==> config.mk <==
export PLATFORM = asap7
export DESIGN_NAME = mdio_peripheral
export DESIGN_NICKNAME = d
export VERILOG_FILES = /design/src/rtl/mdio_peripheral.sv
export SDC_FILE = /design/constraint.sdc
export NUM_CORES = 1
export LEC_CHECK = 0
export ABC_AREA = 1
export BUFFER_PORTS_ARGS = -buffer_cell BUFx2_ASAP7_75t_R
export CAP_MARGIN = 40
export CORE_UTILIZATION = 50
export CORNER = TC
export DETAILED_ROUTE_END_ITERATION = 10
export GPL_TIMING_DRIVEN = 1
export PLACE_DENSITY = 0.78
export SLEW_MARGIN = 15
export SYNTH_ARGS = -nofsm -noshare
export SYNTH_HDL_FRONTEND = slang
export SYNTH_SLANG_ARGS = --single-unit
==> constraint.sdc <==
# times in ps, capacitances in fF
create_clock -name clk -period 382 [get_ports clk]
set_input_delay 76.4 -clock clk [delete_from_list [all_inputs] [get_ports clk]]
set_output_delay 76.4 -clock clk [all_outputs]
set_load 1 [all_outputs]
==> src/rtl/mdio_peripheral.sv <==
// MDIO (clause 22) management peripheral: decodes controller frames on MDC rises,
// issues register-file write/read strobes and serialises read data on MDC falls.
module mdio_peripheral #(
    parameter logic [4:0] PHY_ADDR = 5'd0
) (
    input  logic        clk,
    input  logic        reset,
    input  logic        MDC,
    input  logic        MDIO_OUT,
    input  logic        MDIO_OE,
    output logic        MDIO_IN,
    output logic        MDIO_IN_OE,
    output logic [4:0]  ADDR,
    output logic [15:0] WR_DATA,
    output logic        WR_STB,
    output logic        RD_STB,
    input  logic [15:0] MEM_RD_DATA,
    output logic        FRAME_ERR
);

    typedef enum logic [2:0] {
        S_IDLE  = 3'd0,
        S_START = 3'd1,
        S_HDR   = 3'd2,
        S_WR    = 3'd3,
        S_RD    = 3'd4,
        S_SKIP  = 3'd5
    } state_t;

    localparam logic [1:0] OP_WR       = 2'b01;
    localparam logic [1:0] OP_RD       = 2'b10;
    localparam logic [5:0] BIT_HDR_END = 6'd14;
    localparam logic [5:0] BIT_TA1     = 6'd15;
    localparam logic [5:0] BIT_D15     = 6'd16;
    localparam logic [5:0] BIT_D0      = 6'd31;
    localparam logic [5:0] BIT_LAST    = 6'd32;

    state_t      state_q, state_d;
    logic        mdc_q;
    logic [5:0]  cnt_q, cnt_d;
    logic [10:0] hdr_q, hdr_d;
    logic [14:0] wr_sr_q, wr_sr_d;
    logic [15:0] rd_sr_q, rd_sr_d;
    logic        rd_cap_q, rd_cap_d;
    logic        mdio_in_q, mdio_in_d;
    logic        mdio_in_oe_q, mdio_in_oe_d;
    logic [4:0]  addr_q, addr_d;
    logic [15:0] wr_data_q, wr_data_d;
    logic        wr_stb_q, wr_stb_d;
    logic        rd_stb_q, rd_stb_d;
    logic        frame_err_q, frame_err_d;

    logic        mdc_rise_s;
    logic        mdc_fall_s;
    logic [5:0]  bit_num_s;
    logic [11:0] hdr_full_s;
    logic [1:0]  op_s;
    logic [4:0]  phy_s;
    logic [4:0]  regad_s;

    assign mdc_rise_s = MDC & ~mdc_q;
    assign mdc_fall_s = ~MDC & mdc_q;
    assign bit_num_s  = cnt_q + 6'd1;
    // Bits 3..14 of the frame once the current rise's bit is appended.
    assign hdr_full_s = {hdr_q, MDIO_OUT};
    assign op_s       = hdr_full_s[11:10];
    assign phy_s      = hdr_full_s[9:5];
    assign regad_s    = hdr_full_s[4:0];

    // Next-state and output computation for the frame decoder.
    always_comb begin
        state_d     = state_q;
        cnt_d       = cnt_q;
        hdr_d       = hdr_q;
        wr_sr_d     = wr_sr_q;
        rd_cap_d    = rd_stb_q;
        addr_d      = addr_q;
        wr_data_d   = wr_data_q;
        wr_stb_d    = 1'b0;
        rd_stb_d    = 1'b0;
        frame_err_d = 1'b0;

        if (state_q == S_RD) begin
            mdio_in_d    = mdio_in_q;
            mdio_in_oe_d = mdio_in_oe_q;
        end else begin
            mdio_in_d    = 1'b0;
            mdio_in_oe_d = 1'b0;
        end

        // Register data arrives the clk after RD_STB; the first data fall is much later.
        if (rd_cap_q) begin
            rd_sr_d = MEM_RD_DATA;
        end else begin
            rd_sr_d = rd_sr_q;
        end

        case (state_q)
            S_IDLE: begin
                if (mdc_rise_s && MDIO_OE && !MDIO_OUT) begin
                    state_d = S_START;
                    cnt_d   = 6'd1;
                end else begin
                    cnt_d   = 6'd0;
                end
            end
            S_START: begin
                if (mdc_rise_s) begin
                    if (MDIO_OUT) begin
                        state_d = S_HDR;
                        cnt_d   = bit_num_s;
                    end else begin
                        state_d     = S_IDLE;
                        cnt_d       = 6'd0;
                        frame_err_d = 1'b1;
                    end
                end else begin
                    state_d = S_START;
                end
            end
            S_HDR: begin
                if (mdc_rise_s) begin
                    cnt_d = bit_num_s;
                    hdr_d = hdr_full_s[10:0];
                    if (bit_num_s == BIT_HDR_END) begin
                        if (op_s == OP_WR || op_s == OP_RD) begin
                            if (phy_s == PHY_ADDR) begin
                                if (op_s == OP_WR) begin
                                    state_d = S_WR;
                                end else begin
                                    state_d  = S_RD;
                                    rd_stb_d = 1'b1;
                                    addr_d   = regad_s;
                                end
                            end else begin
                                state_d = S_SKIP;
                            end
                        end else begin
                            state_d     = S_SKIP;
                            frame_err_d = 1'b1;
                        end
                    end else begin
                        state_d = S_HDR;
                    end
                end else begin
                    state_d = S_HDR;
                end
            end
            S_WR: begin
                if (mdc_rise_s) begin
                    wr_sr_d = {wr_sr_q[13:0], MDIO_OUT};
                    if (bit_num_s == BIT_LAST) begin
                        addr_d    = hdr_q[4:0];
                        wr_data_d = {wr_sr_q, MDIO_OUT};
                        wr_stb_d  = 1'b1;
                        state_d   = S_IDLE;
                        cnt_d     = 6'd0;
                    end else begin
                        cnt_d     = bit_num_s;
                    end
                end else begin
                    state_d = S_WR;
                end
            end
            S_RD: begin
                // Read data changes on MDC falls so the controller samples it on the next rise.
                if (mdc_fall_s) begin
                    if (cnt_q == BIT_TA1) begin
                        mdio_in_oe_d = 1'b1;
                        mdio_in_d    = 1'b0;
                    end else if (cnt_q >= BIT_D15 && cnt_q <= BIT_D0) begin
                        mdio_in_d = rd_sr_q[15];
                        rd_sr_d   = {rd_sr_q[14:0], 1'b0};
                    end else if (cnt_q == BIT_LAST) begin
                        mdio_in_oe_d = 1'b0;
                        mdio_in_d    = 1'b0;
                        state_d      = S_IDLE;
                        cnt_d        = 6'd0;
                    end else begin
                        state_d = S_RD;
                    end
                end else if (mdc_rise_s) begin
                    cnt_d = bit_num_s;
                end else begin
                    state_d = S_RD;
                end
            end
            S_SKIP: begin
                if (mdc_rise_s) begin
                    if (bit_num_s == BIT_LAST) begin
                        state_d = S_IDLE;
                        cnt_d   = 6'd0;
                    end else begin
                        cnt_d   = bit_num_s;
                    end
                end else begin
                    state_d = S_SKIP;
                end
            end
            default: begin
                state_d = S_IDLE;
                cnt_d   = 6'd0;
            end
        endcase
    end

    // State and registered-output flops with synchronous reset.
    always_ff @(posedge clk) begin
        if (reset) begin
            state_q      <= S_IDLE;
            mdc_q        <= 1'b0;
            cnt_q        <= 6'd0;
            hdr_q        <= 11'd0;
            wr_sr_q      <= 15'd0;
            rd_sr_q      <= 16'd0;
            rd_cap_q     <= 1'b0;
            mdio_in_q    <= 1'b0;
            mdio_in_oe_q <= 1'b0;
            addr_q       <= 5'd0;
            wr_data_q    <= 16'd0;
            wr_stb_q     <= 1'b0;
            rd_stb_q     <= 1'b0;
            frame_err_q  <= 1'b0;
        end else begin
            state_q      <= state_d;
            mdc_q        <= MDC;
            cnt_q        <= cnt_d;
            hdr_q        <= hdr_d;
            wr_sr_q      <= wr_sr_d;
            rd_sr_q      <= rd_sr_d;
            rd_cap_q     <= rd_cap_d;
            mdio_in_q    <= mdio_in_d;
            mdio_in_oe_q <= mdio_in_oe_d;
            addr_q       <= addr_d;
            wr_data_q    <= wr_data_d;
            wr_stb_q     <= wr_stb_d;
            rd_stb_q     <= rd_stb_d;
            frame_err_q  <= frame_err_d;
        end
    end

    assign MDIO_IN    = mdio_in_q;
    assign MDIO_IN_OE = mdio_in_oe_q;
    assign ADDR       = addr_q;
    assign WR_DATA    = wr_data_q;
    assign WR_STB     = wr_stb_q;
    assign RD_STB     = rd_stb_q;
    assign FRAME_ERR  = frame_err_q;

endmodule

==> asap7_excerpts/config.mk <==
# From asap7/config.mk (excerpt)
# The design's config.mk overrides what is set with ?=.
export DONT_USE_CELLS          = *x1p*_ASAP7* *xp*_ASAP7*
export DONT_USE_CELLS          += SDF* ICG*
export PLACE_DENSITY ?= 0.60
export MIN_ROUTING_LAYER       ?= M2
export MIN_CLK_ROUTING_LAYER   ?= M4
export MAX_ROUTING_LAYER       ?= M7
==> asap7_excerpts/tech.lef <==
# From asap7/lef/asap7_tech_1x_201209.lef (excerpt)
LAYER M2
  TYPE ROUTING ;
  DIRECTION HORIZONTAL ;
  WIDTH 0.018 ;
  PITCH 0.045 0.036 ;
END M2
LAYER M3
  TYPE ROUTING ;
  DIRECTION VERTICAL ;
  PITCH 0.036 ;
  WIDTH 0.018 ;
END M3
LAYER M4
  TYPE ROUTING ;
  DIRECTION HORIZONTAL ;
  PITCH 0.048 ;
  WIDTH 0.024 ;
END M4
LAYER M5
  TYPE ROUTING ;
  DIRECTION VERTICAL ;
  PITCH 0.048 ;
  WIDTH 0.024 ;
END M5
LAYER M6
  TYPE ROUTING ;
  DIRECTION HORIZONTAL ;
  PITCH 0.064 ;
  WIDTH 0.032 ;
END M6
LAYER M7
  TYPE ROUTING ;
  DIRECTION VERTICAL ;
  PITCH 0.064 ;
  WIDTH 0.032 ;
  TYPE ROUTING ;
  DIRECTION VERTICAL ;
END M7
# From asap7/lef/asap7sc7p5t_28_R_1x_220121a.lef (excerpt)
SITE asap7sc7p5t
  CLASS CORE ;
  SIZE 0.054 BY 0.270 ;
END asap7sc7p5t
==> asap7_excerpts/setRC.tcl <==
# From asap7/setRC.tcl (excerpt)
# kohm/um and fF/um, for estimates until the routed wires are extracted.
set_layer_rc -layer M2 -resistance 4.62311E-02 -capacitance 1.84542E-01
set_layer_rc -layer M3 -resistance 3.63251E-02 -capacitance 1.53955E-01
set_layer_rc -layer M4 -resistance 2.03083E-02 -capacitance 1.89434E-01
set_layer_rc -layer M5 -resistance 1.93005E-02 -capacitance 1.71593E-01
set_layer_rc -layer M6 -resistance 1.18619E-02 -capacitance 1.76146E-01
set_layer_rc -layer M7 -resistance 1.25311E-02 -capacitance 1.47030E-01
set_wire_rc -signal -resistance 3.23151E-02 -capacitance 1.73323E-01
set_wire_rc -clock -resistance 5.13971E-02 -capacitance 1.44549E-01
==> asap7_excerpts/cells.lib <==
/* Parts of the Liberty data used for synthesis and timing (excerpt, values as in the source). It
   holds, for a selection of cell families, the type with the most instances after synthesis of the
   first run. It also covers part of the worst setup path after layout of the first run. Some of
   that path's arcs have their delay table, with only the index points near the path's slews and
   loads. The other tables are samples, cut to their first index points. All files have the units
   and conditions of the first. Other cells, attributes and tables are omitted. */
/* asap7/lib/NLDM/asap7sc7p5t_AO_RVT_TT_nldm_211120.lib.gz */
library (asap7sc7p5t_AO_RVT_TT_nldm_211120) {
  delay_model : table_lookup;
  capacitive_load_unit (1,ff);
  leakage_power_unit : "1pW";
  time_unit : "1ps";
  voltage_unit : "1V";
  input_threshold_pct_fall : 50;
  input_threshold_pct_rise : 50;
  nom_temperature : 25;
  nom_voltage : 0.7;
  output_threshold_pct_fall : 50;
  output_threshold_pct_rise : 50;
  slew_lower_threshold_pct_fall : 10;
  slew_lower_threshold_pct_rise : 10;
  slew_upper_threshold_pct_fall : 90;
  slew_upper_threshold_pct_rise : 90;
  operating_conditions (PVT_0P7V_25C) {
    process : 1;
    temperature : 25;
    voltage : 0.7;
  }
  lu_table_template (delay_template_7x7_x1) {
    variable_1 : input_net_transition;
    variable_2 : total_output_net_capacitance;
  }
  cell (AO21x2_ASAP7_75t_R) {
    area : 0.10206;
    pin (Y) {
      direction : output;
      function : "(A1 * A2) + (B)";
      timing () {
        related_pin : "A2";
        timing_sense : positive_unate;
        timing_type : combinational;
        cell_fall (delay_template_7x7_x1) {
          index_1 ("40, 80, 160");
          index_2 ("1.44, 2.88");
          values ( \
            "33.9511, 37.398", \
            "42.598, 46.2892", \
            "54.65, 58.6022" \
          );
        }
      }
    }
    pin (A1) {
      direction : input;
      capacitance : 0.556339;
    }
    pin (A2) {
      direction : input;
      capacitance : 0.5718;
    }
    pin (B) {
      direction : input;
      capacitance : 0.572446;
    }
  }
}
/* asap7/lib/NLDM/asap7sc7p5t_INVBUF_RVT_TT_nldm_220122.lib.gz */
library (asap7sc7p5t_INVBUF_RVT_TT_nldm_211120) {
  lu_table_template (delay_template_7x7_x1) {
    variable_1 : input_net_transition;
    variable_2 : total_output_net_capacitance;
  }
  cell (INVx1_ASAP7_75t_R) {
    area : 0.04374;
    leakage_power () {
      value : 51.1588;
    }
    pin (Y) {
      direction : output;
      function : "!A";
    }
    pin (A) {
      direction : input;
      capacitance : 0.619928;
    }
  }
  cell (INVx5_ASAP7_75t_R) {
    area : 0.10206;
    pin (Y) {
      direction : output;
      function : "!A";
      timing () {
        related_pin : "A";
        timing_sense : negative_unate;
        timing_type : combinational;
        cell_fall (delay_template_7x7_x1) {
          index_1 ("20, 40, 80, 160");
          index_2 ("2.88, 5.76");
          values ( \
            "8.99907, 11.9048", \
            "11.7272, 15.7942", \
            "15.1485, 20.7386", \
            "19.4751, 27.2404" \
          );
        }
      }
    }
    pin (A) {
      direction : input;
      capacitance : 2.90749;
    }
  }
}
/* asap7/lib/NLDM/asap7sc7p5t_OA_RVT_TT_nldm_211120.lib.gz */
library (asap7sc7p5t_OA_RVT_TT_nldm_211120) {
  cell (OA211x2_ASAP7_75t_R) {
    area : 0.11664;
    leakage_power () {
      value : 158.446;
    }
    pin (Y) {
      direction : output;
      function : "(A1 * B * C) + (A2 * B * C)";
    }
    pin (A1) {
      direction : input;
      capacitance : 0.488092;
    }
    pin (A2) {
      direction : input;
      capacitance : 0.516908;
    }
    pin (B) {
      direction : input;
      capacitance : 0.393812;
    }
    pin (C) {
      direction : input;
      capacitance : 0.404454;
    }
  }
}
/* asap7/lib/NLDM/asap7sc7p5t_SEQ_RVT_TT_nldm_220123.lib */
library (asap7sc7p5t_SEQ_RVT_TT_nldm_220123) {
  lu_table_template (delay_template_7x7) {
    variable_1 : input_net_transition;
    variable_2 : total_output_net_capacitance;
  }
  power_lut_template (passive_power_template_7x1) {
    variable_1 : input_transition_time;
  }
  cell (DFFHQNx1_ASAP7_75t_R) {
    area : 0.2916;
    leakage_power () {
      value : 229.737;
    }
    pin (QN) {
      direction : output;
      function : "IQN";
      timing () {
        related_pin : "CLK";
        timing_sense : non_unate;
        timing_type : rising_edge;
        cell_rise (delay_template_7x7) {
          index_1 ("20, 40");
          index_2 ("5.76, 11.52, 23.04");
          values ( \
            "77.9935, 101.628, 147.28", \
            "83.3979, 107.046, 152.682" \
          );
        }
      }
    }
    pin (CLK) {
      direction : input;
      capacitance : 0.474736;
      internal_power () {
        when : "(!D * !QN)";
        fall_power (passive_power_template_7x1) {
          index_1 ("5, 10, 20");
          values ( \
            "0.573837, 0.570405, 0.564506" \
          );
        }
      }
    }
    pin (D) {
      direction : input;
      capacitance : 0.558822;
    }
    ff (IQN,IQNN) {
      clocked_on : "CLK";
      next_state : "!D";
    }
  }
}
/* asap7/lib/NLDM/asap7sc7p5t_SIMPLE_RVT_TT_nldm_211120.lib.gz */
library (asap7sc7p5t_SIMPLE_RVT_TT_nldm_211120) {
  lu_table_template (delay_template_7x7_x1) {
    variable_1 : input_net_transition;
    variable_2 : total_output_net_capacitance;
  }
  cell (NAND2x1_ASAP7_75t_R) {
    area : 0.08748;
    leakage_power () {
      value : 91.2355;
    }
    pin (Y) {
      direction : output;
      function : "(!A) + (!B)";
    }
    pin (A) {
      direction : input;
      capacitance : 0.990183;
    }
    pin (B) {
      direction : input;
      capacitance : 0.990331;
    }
  }
  cell (NAND2x2_ASAP7_75t_R) {
    area : 0.1458;
    pin (Y) {
      direction : output;
      function : "(!A) + (!B)";
      timing () {
        related_pin : "B";
        timing_sense : negative_unate;
        timing_type : combinational;
        cell_rise (delay_template_7x7_x1) {
          index_1 ("5, 10, 20, 40");
          index_2 ("2.88, 5.76, 11.52, 23.04");
          values ( \
            "11.6375, 17.5814, 29.141, 52.0179", \
            "13.3457, 19.2224, 30.8196, 53.7091", \
            "16.9193, 22.8014, 34.3481, 57.3793", \
            "22.6464, 30.0821, 42.0118, 64.8345" \
          );
        }
      }
    }
    pin (A) {
      direction : input;
      capacitance : 1.92205;
    }
    pin (B) {
      direction : input;
      capacitance : 2.03952;
    }
  }
  cell (NOR2x2_ASAP7_75t_R) {
    area : 0.1458;
    pin (Y) {
      direction : output;
      function : "(!A * !B)";
      timing () {
        related_pin : "B";
        timing_sense : negative_unate;
        timing_type : combinational;
        cell_fall (delay_template_7x7_x1) {
          index_1 ("40, 80, 160");
          index_2 ("2.88, 5.76, 11.52, 23.04");
          values ( \
            "19.7415, 26.3428, 36.6075, 55.2911", \
            "26.1443, 35.2838, 48.8873, 69.9344", \
            "35.0518, 47.4939, 66.1956, 94.2054" \
          );
        }
      }
    }
    pin (A) {
      direction : input;
      capacitance : 1.93079;
    }
    pin (B) {
      direction : input;
      capacitance : 2.05083;
    }
  }
}
; Yosys cells after proc, flatten, opt, wreduce, memory -nomap -nowiden
; Cells that the tools add are included.
[word_totals]
ff_bits = 79
out_inout_bits = 26
[op_classes]
n_addsub = 1
order_cmp = 2
eq_ne = 25
muxes = 61
n_bitwise = 10
n_reduce_logical = 17
[ops]
columns = operator, n
row1 = 16-bit 2-to-1 mux, 5
row2 = 6-bit 2-to-1 mux, 9
row3 = 3-bit 2-to-1 mux, 15
row4 = 5-bit 2-to-1 mux, 7
row5 = 6-bit one-hot mux with 5 select lines, 1
row6 = 1-bit 2-to-1 mux, 20
row7 = "2-bit != test, second input constant", 9
row8 = 3-bit one-hot mux with 6 select lines, 1
row9 = "6-bit by 4-bit equality test with 1-bit output, second input constant", 2
row10 = "6-bit equality test, second input constant", 2
row11 = 5-bit one-hot mux with 2 select lines, 1
row12 = "3-bit != test, second input constant", 3
row13 = 1-bit NOT, 8
row14 = 8-bit AND reduction, 1
row15 = "6-bit by 1-bit adder with 6-bit output, second input constant", 1
row16 = "3-bit by 2-bit equality test with 1-bit output, second input constant", 2
row17 = "3-bit equality test, second input constant", 2
row18 = "6-bit by 5-bit >= comparator with 1-bit output, second input constant", 1
row19 = "6-bit by 5-bit less-or-equal comparator with 1-bit output, second input constant", 1
row20 = 6-bit OR reduction, 1
row21 = 5-bit logical NOT, 1
row22 = 5-bit AND reduction, 1
row23 = 2-bit AND reduction, 2
row24 = 4-bit AND reduction, 1
row25 = other kinds (16), 19

; Longest topological paths before layout
; Gate-level depths: netlist of the first run.
[depth]
word_depth = 7
mapped_depth = 10
depth_no_buf = 8

; Worst setup path after synthesis of the first run
; OpenSTA, ideal clock, no wires.
[synth_path]
kind = reg-to-reg
start = register cnt_q[0]
end = register wr_data_q[1], in the netlist WR_DATA[1]
setup_time_ps = 17.0
arrival_ps = 269.9
required_time_ps = 365.0
path_slack_ps = 95.1
path_stages_with_launch = 10
path_buffers = 1
cell_sequence = DFFHQNx1 NOR2x2 NAND2x2 INVx4 NAND2x2 INVx5 NAND2x2 BUFx4f AND3x1 AO21x2
[synth_between]
elab_chain_cells = 3
[synth_rtl]
columns = item, line_no
row1 = "start, declared", 40  ; logic [5:0] cnt_q, cnt_d;
row2 = "start signal, assigned", 227  ; cnt_q <= cnt_d;
row3 = 6-bit by 1-bit adder with 6-bit output, 63  ; assign bit_num_s = cnt_q + 6'd1;
row4 = 6-bit equality test, 152  ; if (bit_num_s == BIT_LAST) begin
row5 = 3-bit AND reduction (no source line), -
row6 = "end signal, assigned", 235  ; wr_data_q <= wr_data_d;
row7 = "end, declared", 48  ; logic [15:0] wr_data_q, wr_data_d;
; Every way passes these cells.
; A chain may end at the register's enable or synchronous reset.

; Worst setup path after layout of the first run
[layout_path]
start = register cnt_q[1]
end = register wr_data_q[8], in the netlist WR_DATA[8]
; Same word-level chain as after synthesis.

; The excerpt's cells in the synthesized netlist of the first run
[synth_cell_usage]
columns = cell_type, n, area_um2
row1 = DFFHQNx1, 79, 23.036
row2 = INVx1, 70, 3.062
row3 = NAND2x1, 65, 5.686
row4 = OA211x2, 42, 4.899
row5 = AO21x2, 9, 0.919
row6 = NAND2x2, 4, 0.583
row7 = NOR2x2, 2, 0.292
row8 = INVx5, 1, 0.102
row9 = other types (28), 205, 20.091
row10 = all cells, 477, 58.670

; Slew, load and delay along the final worst setup path of the first run
; Extracted parasitics: loads include the wires, and delays are computed at the effective capacitance, not at the whole load.
[layout_launch]
kind = reg-to-reg
launch_clk_at_ps = 63.1
[layout_arcs]
columns = cell_type, arc, edge_in_out, wire_delay_in_ps, in_slew_ps, load_cap_fF, cell_delay_ps
row1 = DFFHQNx1, CLK to QN, rise to rise, 0.0, 24.1, 7.74, 86.9
row2 = NOR2x2, B to Y, rise to fall, 0.7, 80.1, 4.13, 29.9
row3 = NAND2x2, A to Y, fall to rise, 0.3, 33.9, 4.39, 26.6
row4 = INVx4, A to Y, rise to fall, 0.3, 30.7, 4.04, 12.8
row5 = NAND2x2, B to Y, fall to rise, 0.2, 14.7, 9.90, 28.9
row6 = INVx5, A to Y, rise to fall, 0.6, 59.0, 3.79, 14.7
row7 = NAND2x2, A to Y, fall to rise, 0.3, 17.5, 13.69, 38.7
row8 = NOR2x2, B to Y, rise to fall, 0.9, 71.2, 11.46, 44.4
row9 = AO21x2, A2 to Y, fall to fall, 3.4, 64.8, 0.66, 37.4
[layout_capture]
arrival_ps = 390.2
required_time_ps = 442.3
path_slack_ps = 52.1

==> results of run 1 <==
## synth_stat cells, types with 2 or more instances
cell type and instances:
DFFHQNx1 79, INVx1 70, NAND2x1 65, NOR2x1 42, OA211x2 42, AO21x1 35
AND3x1 28, AOI21x1 24, BUFx2 19, OAI21x1 13, AO21x2 9, NAND3x1 8
AND2x2 5, OA21x2 5, NAND2x2 4, OR3x1 4, INVx2 3, AND3x2 2
BUFx3 2, NOR2x2 2
## worst max-delay path by stage
stage | cells after the start | endpoint | start | slack, ps
floorplan | 9 | WR_DATA[1] | cnt_q[0] | 95
global placement | 7 | WR_DATA[8] | MDC | 48
detailed placement | 7 | WR_DATA[13] | MDC | 45
CTS | 8 | WR_DATA[0] | cnt_q[1] | 53
global route | 8 | WR_DATA[11] | cnt_q[1] | 39
finish | 8 | WR_DATA[8] | cnt_q[1] | 52
## metal layers
layer,up-vias,routed length [microns],track usage (%),part of all wire (%)
M7,-,0,0,0
M6,0,0,0,0
M5,0,27,2.63,2.7
M4,41,85,2.60,8.5
M3,183,468,13.9,47
M2,2114,415,18.4,42
M1,1649,-,-,-
## power by group
part	internal, mW	switching [mW]
registers	0.245	0.00172
logic	0.0115	0.0182
clock network	0.0516	0.0832
## cell type report
class / count / area (sq um) / share of cell area, %
Clock buffer: 11 / 1.06 / 1.65
Clock inverter: 3 / 0.262 / 0.407
Inverter: 75 / 3.43 / 5.31
Multi-Input combinational cell: 299 / 30.1 / 46.7
Sequential cell: 79 / 23.0 / 35.7
Tap cell: 78 / 2.27 / 3.53
Timing Repair Buffer: 56 / 4.29 / 6.65
## cells in the final DEF (no fill, tap or decap), drive strengths merged
cell type and instances:
BUF 67, OA22 1, OR4 1, OA21 5, AND3 30, AOI22 1, OA211 42, XOR2 1
XNOR2 1, AO32 1, INV 78, AND4 1, OAI21 13, NAND3 8, OR3 4, AND2 5
OR2 1, AND5 1, AO21 44, OAI22 1, AOI21 24, DFFHQN 79, NAND2 69, NOR2 44
AOI211 1
## kinds of logic (layout without fill, tap and decap cells)
kind of cell | Yosys count | after routing | share of synthesized area [%]
buffers and inverters | 99 | 145 | 9.39
AO/OA/AOI/OAI | 133 | 133 | 24.6
XOR/XNOR | 2 | 2 | 0.547
flip-flops | 79 | 79 | 39.3
AND/OR/NAND/NOR | 164 | 164 | 26.2
## registers in the layout, indices dropped and copies added, names as in the netlist
signal / cells
rd_cap_q: 1
FRAME_ERR: 1
wr_sr_q: 15
RD_STB: 1
cnt_q: 6
WR_STB: 1
state_q: 3
MDIO_IN: 1
rd_sr_q: 16
WR_DATA: 16
mdc_q: 1
hdr_q: 11
ADDR: 5
MDIO_IN_OE: 1
## through the flow
| step | std cells | power (mW) | instance area [sq um] |
|---|---|---|---|
| after CTS | 601 | 0.413 | 64.5 |
| after global routing | 601 | 0.422 | 64.5 |
| after detailed placement | 587 | 0.287 | 63.1 |
| final | 601 | 0.411 | 64.5 |
| after global placement | 587 | 0.287 | 63.1 |
| after floorplan | 477 | 0.279 | 58.7 |
## worst max-delay path: stages, from the launching register on
cell and delay, ps:
DFFHQNx1 87, NOR2x2 30, NAND2x2 27, INVx4 13, NAND2x2 29, INVx5 15
NAND2x2 39, NOR2x2 44, AO21x2 37
==> impl_results.md, run 1 <==
* Clk_skew at ~3.7 ps
* Final Setup Violations at 0
* Rel. slew slack at about 64%
* Distinct cells, synth at 36
* Yosys warns at 1
* Setup WS pre-CTS at around 45 ps
* Synth area leaders: DFFHQNx1 39%, NAND2x1 9.7%, OA211x2 8.3%
* Reg2reg start: cnt_q[1]
* Initial Utilization at 51.6%
* F_max at 3030 MHz
* Setup TNS at 0 ps
* Critical path peak fanout at 17
* Min Hold Slack at between 30 and 40 ps
* Worst hold path depth at 2
* Starting DRC count in detailed routing at 124
* Fill count at slightly below 600
* Tcrit/Tclk final at approximately 86%
* Slew @ Worst Pin at 115 ps
* I/O Pins at 47
* CORE AREA at between 100 and 150 sq um
* Critical Path Source Type: flip-flop
* Root buffer cell: BUFx4
* Unrepaired setup endpoints after global routing: false
* Routed vias at around 4.0k
* Antenna diodes at 0
* Rows at 39
* Die footprint at 165 sq um
* Setup Fix Bufs, Post-CTS at 0
* Synthesized Nets at between 400 and 500
* Post-synth top area cell: DFFHQNx1
* DRC viols at 0
* Resize count post-CTS at 0
* WL/cell at between 1.5 and 2 microns
* CP required at 442 ps
* P&R area growth vs syn at 9.89%
* GRT Residual Overflow at 0
* Sink Count at around 80
* Port Buffers at 46
* Status: completed
* Die H at between 10 and 15 microns
* Layout Nets at between 500 and 600
* Maxcap violations at 0
* Clock Path Buffers at 2
* Largest net degree at the start of global routing at 30
* Post-synth ARST share at 0%
* Final Util at between 50% and 60%
* Vias in the first global route at about 3.7k
* Routed wire length at 996 microns
* Worst-path clk slew at about 24 ps
* Setup WS post-layout at approximately 52 ps
* Min-Delay Path Class: in2reg
* Gr usage total at 7.63%
* Layout cell share with drive strength beyond 1 at 28.3%
* Worst R2R Setup Slack at about 52 ps
* Proportion of netlist area held by the largest area contributor at between 30% and 40%
* Pwr dens at roughly 6400 mW/mm^2
* Post-CTS Hold Fix Bufs at 0
* CTS H-Tree Depth at 3
* Die X at 12.8 microns
* Seq/Total Area, Yosys at approximately two fifths
* Reg-to-reg endpoint: WR_DATA[8]
* Initial DRT Pass Iterations at 4
* Reg2reg path depth at 8
* First-pass GRT wire length at around 1700 microns
* Hold Path Sink: mdc_q
* TritonCTS buffer count at 9
* Worst hold start: MDC
* Top_reg_cell synth: DFFHQNx1
* Residual antenna-violating net count after detailed routing at 0
* Avg Synthesized Cell Area at between 0.1 and 0.15 sq um
* Synth Cell Area at 58.7 sq um
* Yosys reg bits at approximately 80
* Slew Limit Fails at 0
* Worst-Skew Late Latency at between 60 and 70 ps
* Worst Setup End Kind: flip-flop
* Gpl congestion at 0.550
* CTS tree: done
* Crit Path Class: reg2reg
* Data arrival, critical path at between 300 and 400 ps
* Synth Instances at approximately 480
* VDD IR max at 3200 uV
* Final hold vios at 0
* Leak Pwr at 62.3 nW
* Post-DP HPWL at ~730 microns
* Vias per cell at 6.63
* Tmin final at about 330 ps
Power figures use the tool's default switching activity.
==> run 2: changes to the inputs <==
--- a/config.mk
+++ b/config.mk
@@ -7,12 +7,12 @@
 export LEC_CHECK = 0
 export ABC_AREA = 1
 export BUFFER_PORTS_ARGS = -buffer_cell BUFx2_ASAP7_75t_R
-export CAP_MARGIN = 40
-export CORE_UTILIZATION = 50
+export CAP_MARGIN = 30
+export CORE_UTILIZATION = 40
 export CORNER = TC
 export DETAILED_ROUTE_END_ITERATION = 10
 export GPL_TIMING_DRIVEN = 1
-export PLACE_DENSITY = 0.78
+export PLACE_DENSITY = 0.67
 export SLEW_MARGIN = 15
 export SYNTH_ARGS = -nofsm -noshare
 export SYNTH_HDL_FRONTEND = slang
==> run 2 against run 1 <==
  * Power rose by 2.6%
  * Final cell count rose by 1.8%
  * Global-route usage fell by 1.0 points
  * Worst hold slack got worse by 1.9 ps
  * Cell area rose by 0.97%
  * Count of clock-buffer cells in the layout fell by 1
  * Die area rose by 21%
  * Sequential power barely moved
  * Worst setup slack got worse by 10 ps
  * Sequential cell count did not move
  * Critical endpoint is now WR_DATA[1]
==> impl_results.md, run 2 (synthesis gave the netlist of run 1 again) <==
* Rel. slew slack at 63.0% (-1.1 points)
* Routed wire length at 1040 microns (+4.0%)
* Rows at 44 (+13%)
* Crit Path Class: reg2reg
* WL/cell at 1.69 microns (+2.1%)
* Resize count post-CTS at 0 (unchanged)
* Cell count after placement at 596 (+1.5%)
* Residual antenna-violating net count after detailed routing at 0 (unchanged)
* Pwr dens at 6480 mW/mm^2 (+1.7%)
* VDD IR max at 1860 uV (-42%)
* Antenna diodes at 0 (unchanged)
* Layout cell share with drive strength beyond 1 at 28.4% (+0.14 points)
* Initial Utilization at 41.0% (-11 points)
* Final Setup Violations at 0 (unchanged)
* Commonest non-fill, non-tap cell in the layout: DFFHQNx1
* Worst-path clk slew at 26 ps (+2 ps)
* I/O Pins at 47 (unchanged)
* First-pass GRT wire length at 1720 microns (+3.8%)
* Area occupied by multi-input gates at 30.1 sq um (unchanged)
* Routed vias at 3961 (-0.65%)
* Slew Limit Fails at 0 (unchanged)
* Unrepaired setup endpoints after global routing: false
* DRC viols at 0 (unchanged)
* P&R area growth vs syn at 11.0%
* GRT Residual Overflow at 0 (unchanged)
* Tmin final at 340 ps (+10.2 ps)
* CTS tree: done
* Clock Path Buffers at 2 (unchanged)
* TritonCTS buffer count at 9 (unchanged)
* F_max at 2940 MHz (-3.0%)
* M4 WL post-DR at 76 microns (-11%)
* Fin area at 65.1 sq um (+0.97%)
* Cell Area, Placed at 63.4 sq um (+0.32%)
* Layout Nets at 540 (-0.18%)
* Number of buffers and inverters on the critical path at 1 (-1)
* Die X at 14.1 microns (+10%)
* Vias per cell at 6.47 (-2.4%)
* Slowest CP cell: DFFHQNx1
* Most numerous cell on the critical path: NAND2x2
* Leak Pwr at 62.4 nW (+0.25%)
* CTS H-Tree Depth at 3 (unchanged)
* Die H at 14.1 microns (+10%)
* Tcrit/Tclk final at 89.0% (+2.7 points)
* Final hold vios at 0 (unchanged)
* Gr usage total at 6.63% (-1.0 points)
* Non-Filler Instances at 612 (+1.8%)
* Setup Fix Bufs, Post-CTS at 0 (unchanged)
* Post-DP HPWL at 769 microns (+5.2%)
* Data arrival, critical path at 400 ps (+10 ps)
* CORE AREA at 143 sq um (+26%)
* Vias in the first global route at 3779 (+2.5%)
* Clk_skew at 3.75 ps (+0.0174 ps)
* Starting DRC count in detailed routing at 106 (-15%)
* Min-Delay Path Class: in2reg
* CP required at 442 ps (about the same)
* Die footprint at 199 sq um (+21%)
* Status: completed
* Post-CTS Hold Fix Bufs at 0 (unchanged)
* Sink Count at 79 (unchanged)
* Port Buffers at 46 (unchanged)
* Worst path cell trace: NAND2x2 -> INVx1 -> AND2x2 -> NAND2x2 -> NOR2x2 -> AO21x2
* Root buffer cell: BUFx4
* Worst Setup End Kind: flip-flop
* Worst-Skew Late Latency at 64 ps (about the same)
* Crit path max-delay family: simple AND/OR/NAND/NOR gates
* Critical Path Source Type: flip-flop
* Setup TNS at 0 ps (unchanged)
* Initial DRT Pass Iterations at 3 (-1)
* Min Hold Slack at 34.7 ps (-1.92 ps)
* M3 wire len at 477 microns (+1.9%)
* Fill count at 735 (+25%)
* CP max stage delay at 67 ps (-20 ps)
* Critical path peak fanout at 17 (unchanged)
* Most frequent cells in the layout: 79 x DFFHQNx1, 70 x INVx1, 65 x NAND2x1, 47 x BUFx2
* Sequential Area at 23.0 sq um (unchanged)
* Slew @ Worst Pin at 118 ps (+3.46 ps)
* Largest net degree at the start of global routing at 30 (unchanged)
* WL M2 at 448 microns (+8.0%)
* Maxcap violations at 0 (unchanged)
* Gpl congestion at 0.543 (-1.2%)
-- run 2: per-stage QoR --
step	worst slack, ps	total power, mW	util, %
finish	42.0	0.422	45.5
global route	27.6	0.434	45.5
CTS	44.0	0.424	45.5
detailed placement	20.2	0.287	44.3
global placement	25.1	0.286	44.3
floorplan	95.1	0.279	-
-- run 2: final cells by class --
type | count | share of cell area (%)
multi-input cells | 299 | 46.3
flip-flops and latches | 79 | 35.4
repair buffers | 55 | 6.45
inverters | 75 | 5.26
well taps | 88 | 3.94
clock buffers | 10 | 1.52
clock inverters | 6 | 1.16
-- run 2: per-layer routing --
layer	up-vias	GRT usage (%)	part of all wire (%)
M1	1649	-	-
M2	2142	15.5	43
M3	134	11.9	46
M4	36	2.67	7.3
M5	0	2.41	3.3
M6	0	0	0
M7	-	0	0
-- run 2: path summary, 6_finish.rpt --
check              start         end  slack [ps]  depth (start not counted)
hold reg to reg   RD_STB    rd_cap_q          56                          1
hold / removal       MDC       mdc_q          35                          2
setup / recovery   mdc_q  WR_DATA[1]          42                          6
setup reg to reg   mdc_q  WR_DATA[1]          42                          6
-- run 2: power by group --
| group | switching (mW) | internal [mW] |
|---|---|---|
| Sequential | 0.00176 | 0.245 |
| Combinational | 0.0180 | 0.0113 |
| Clock | 0.0925 | 0.0536 |
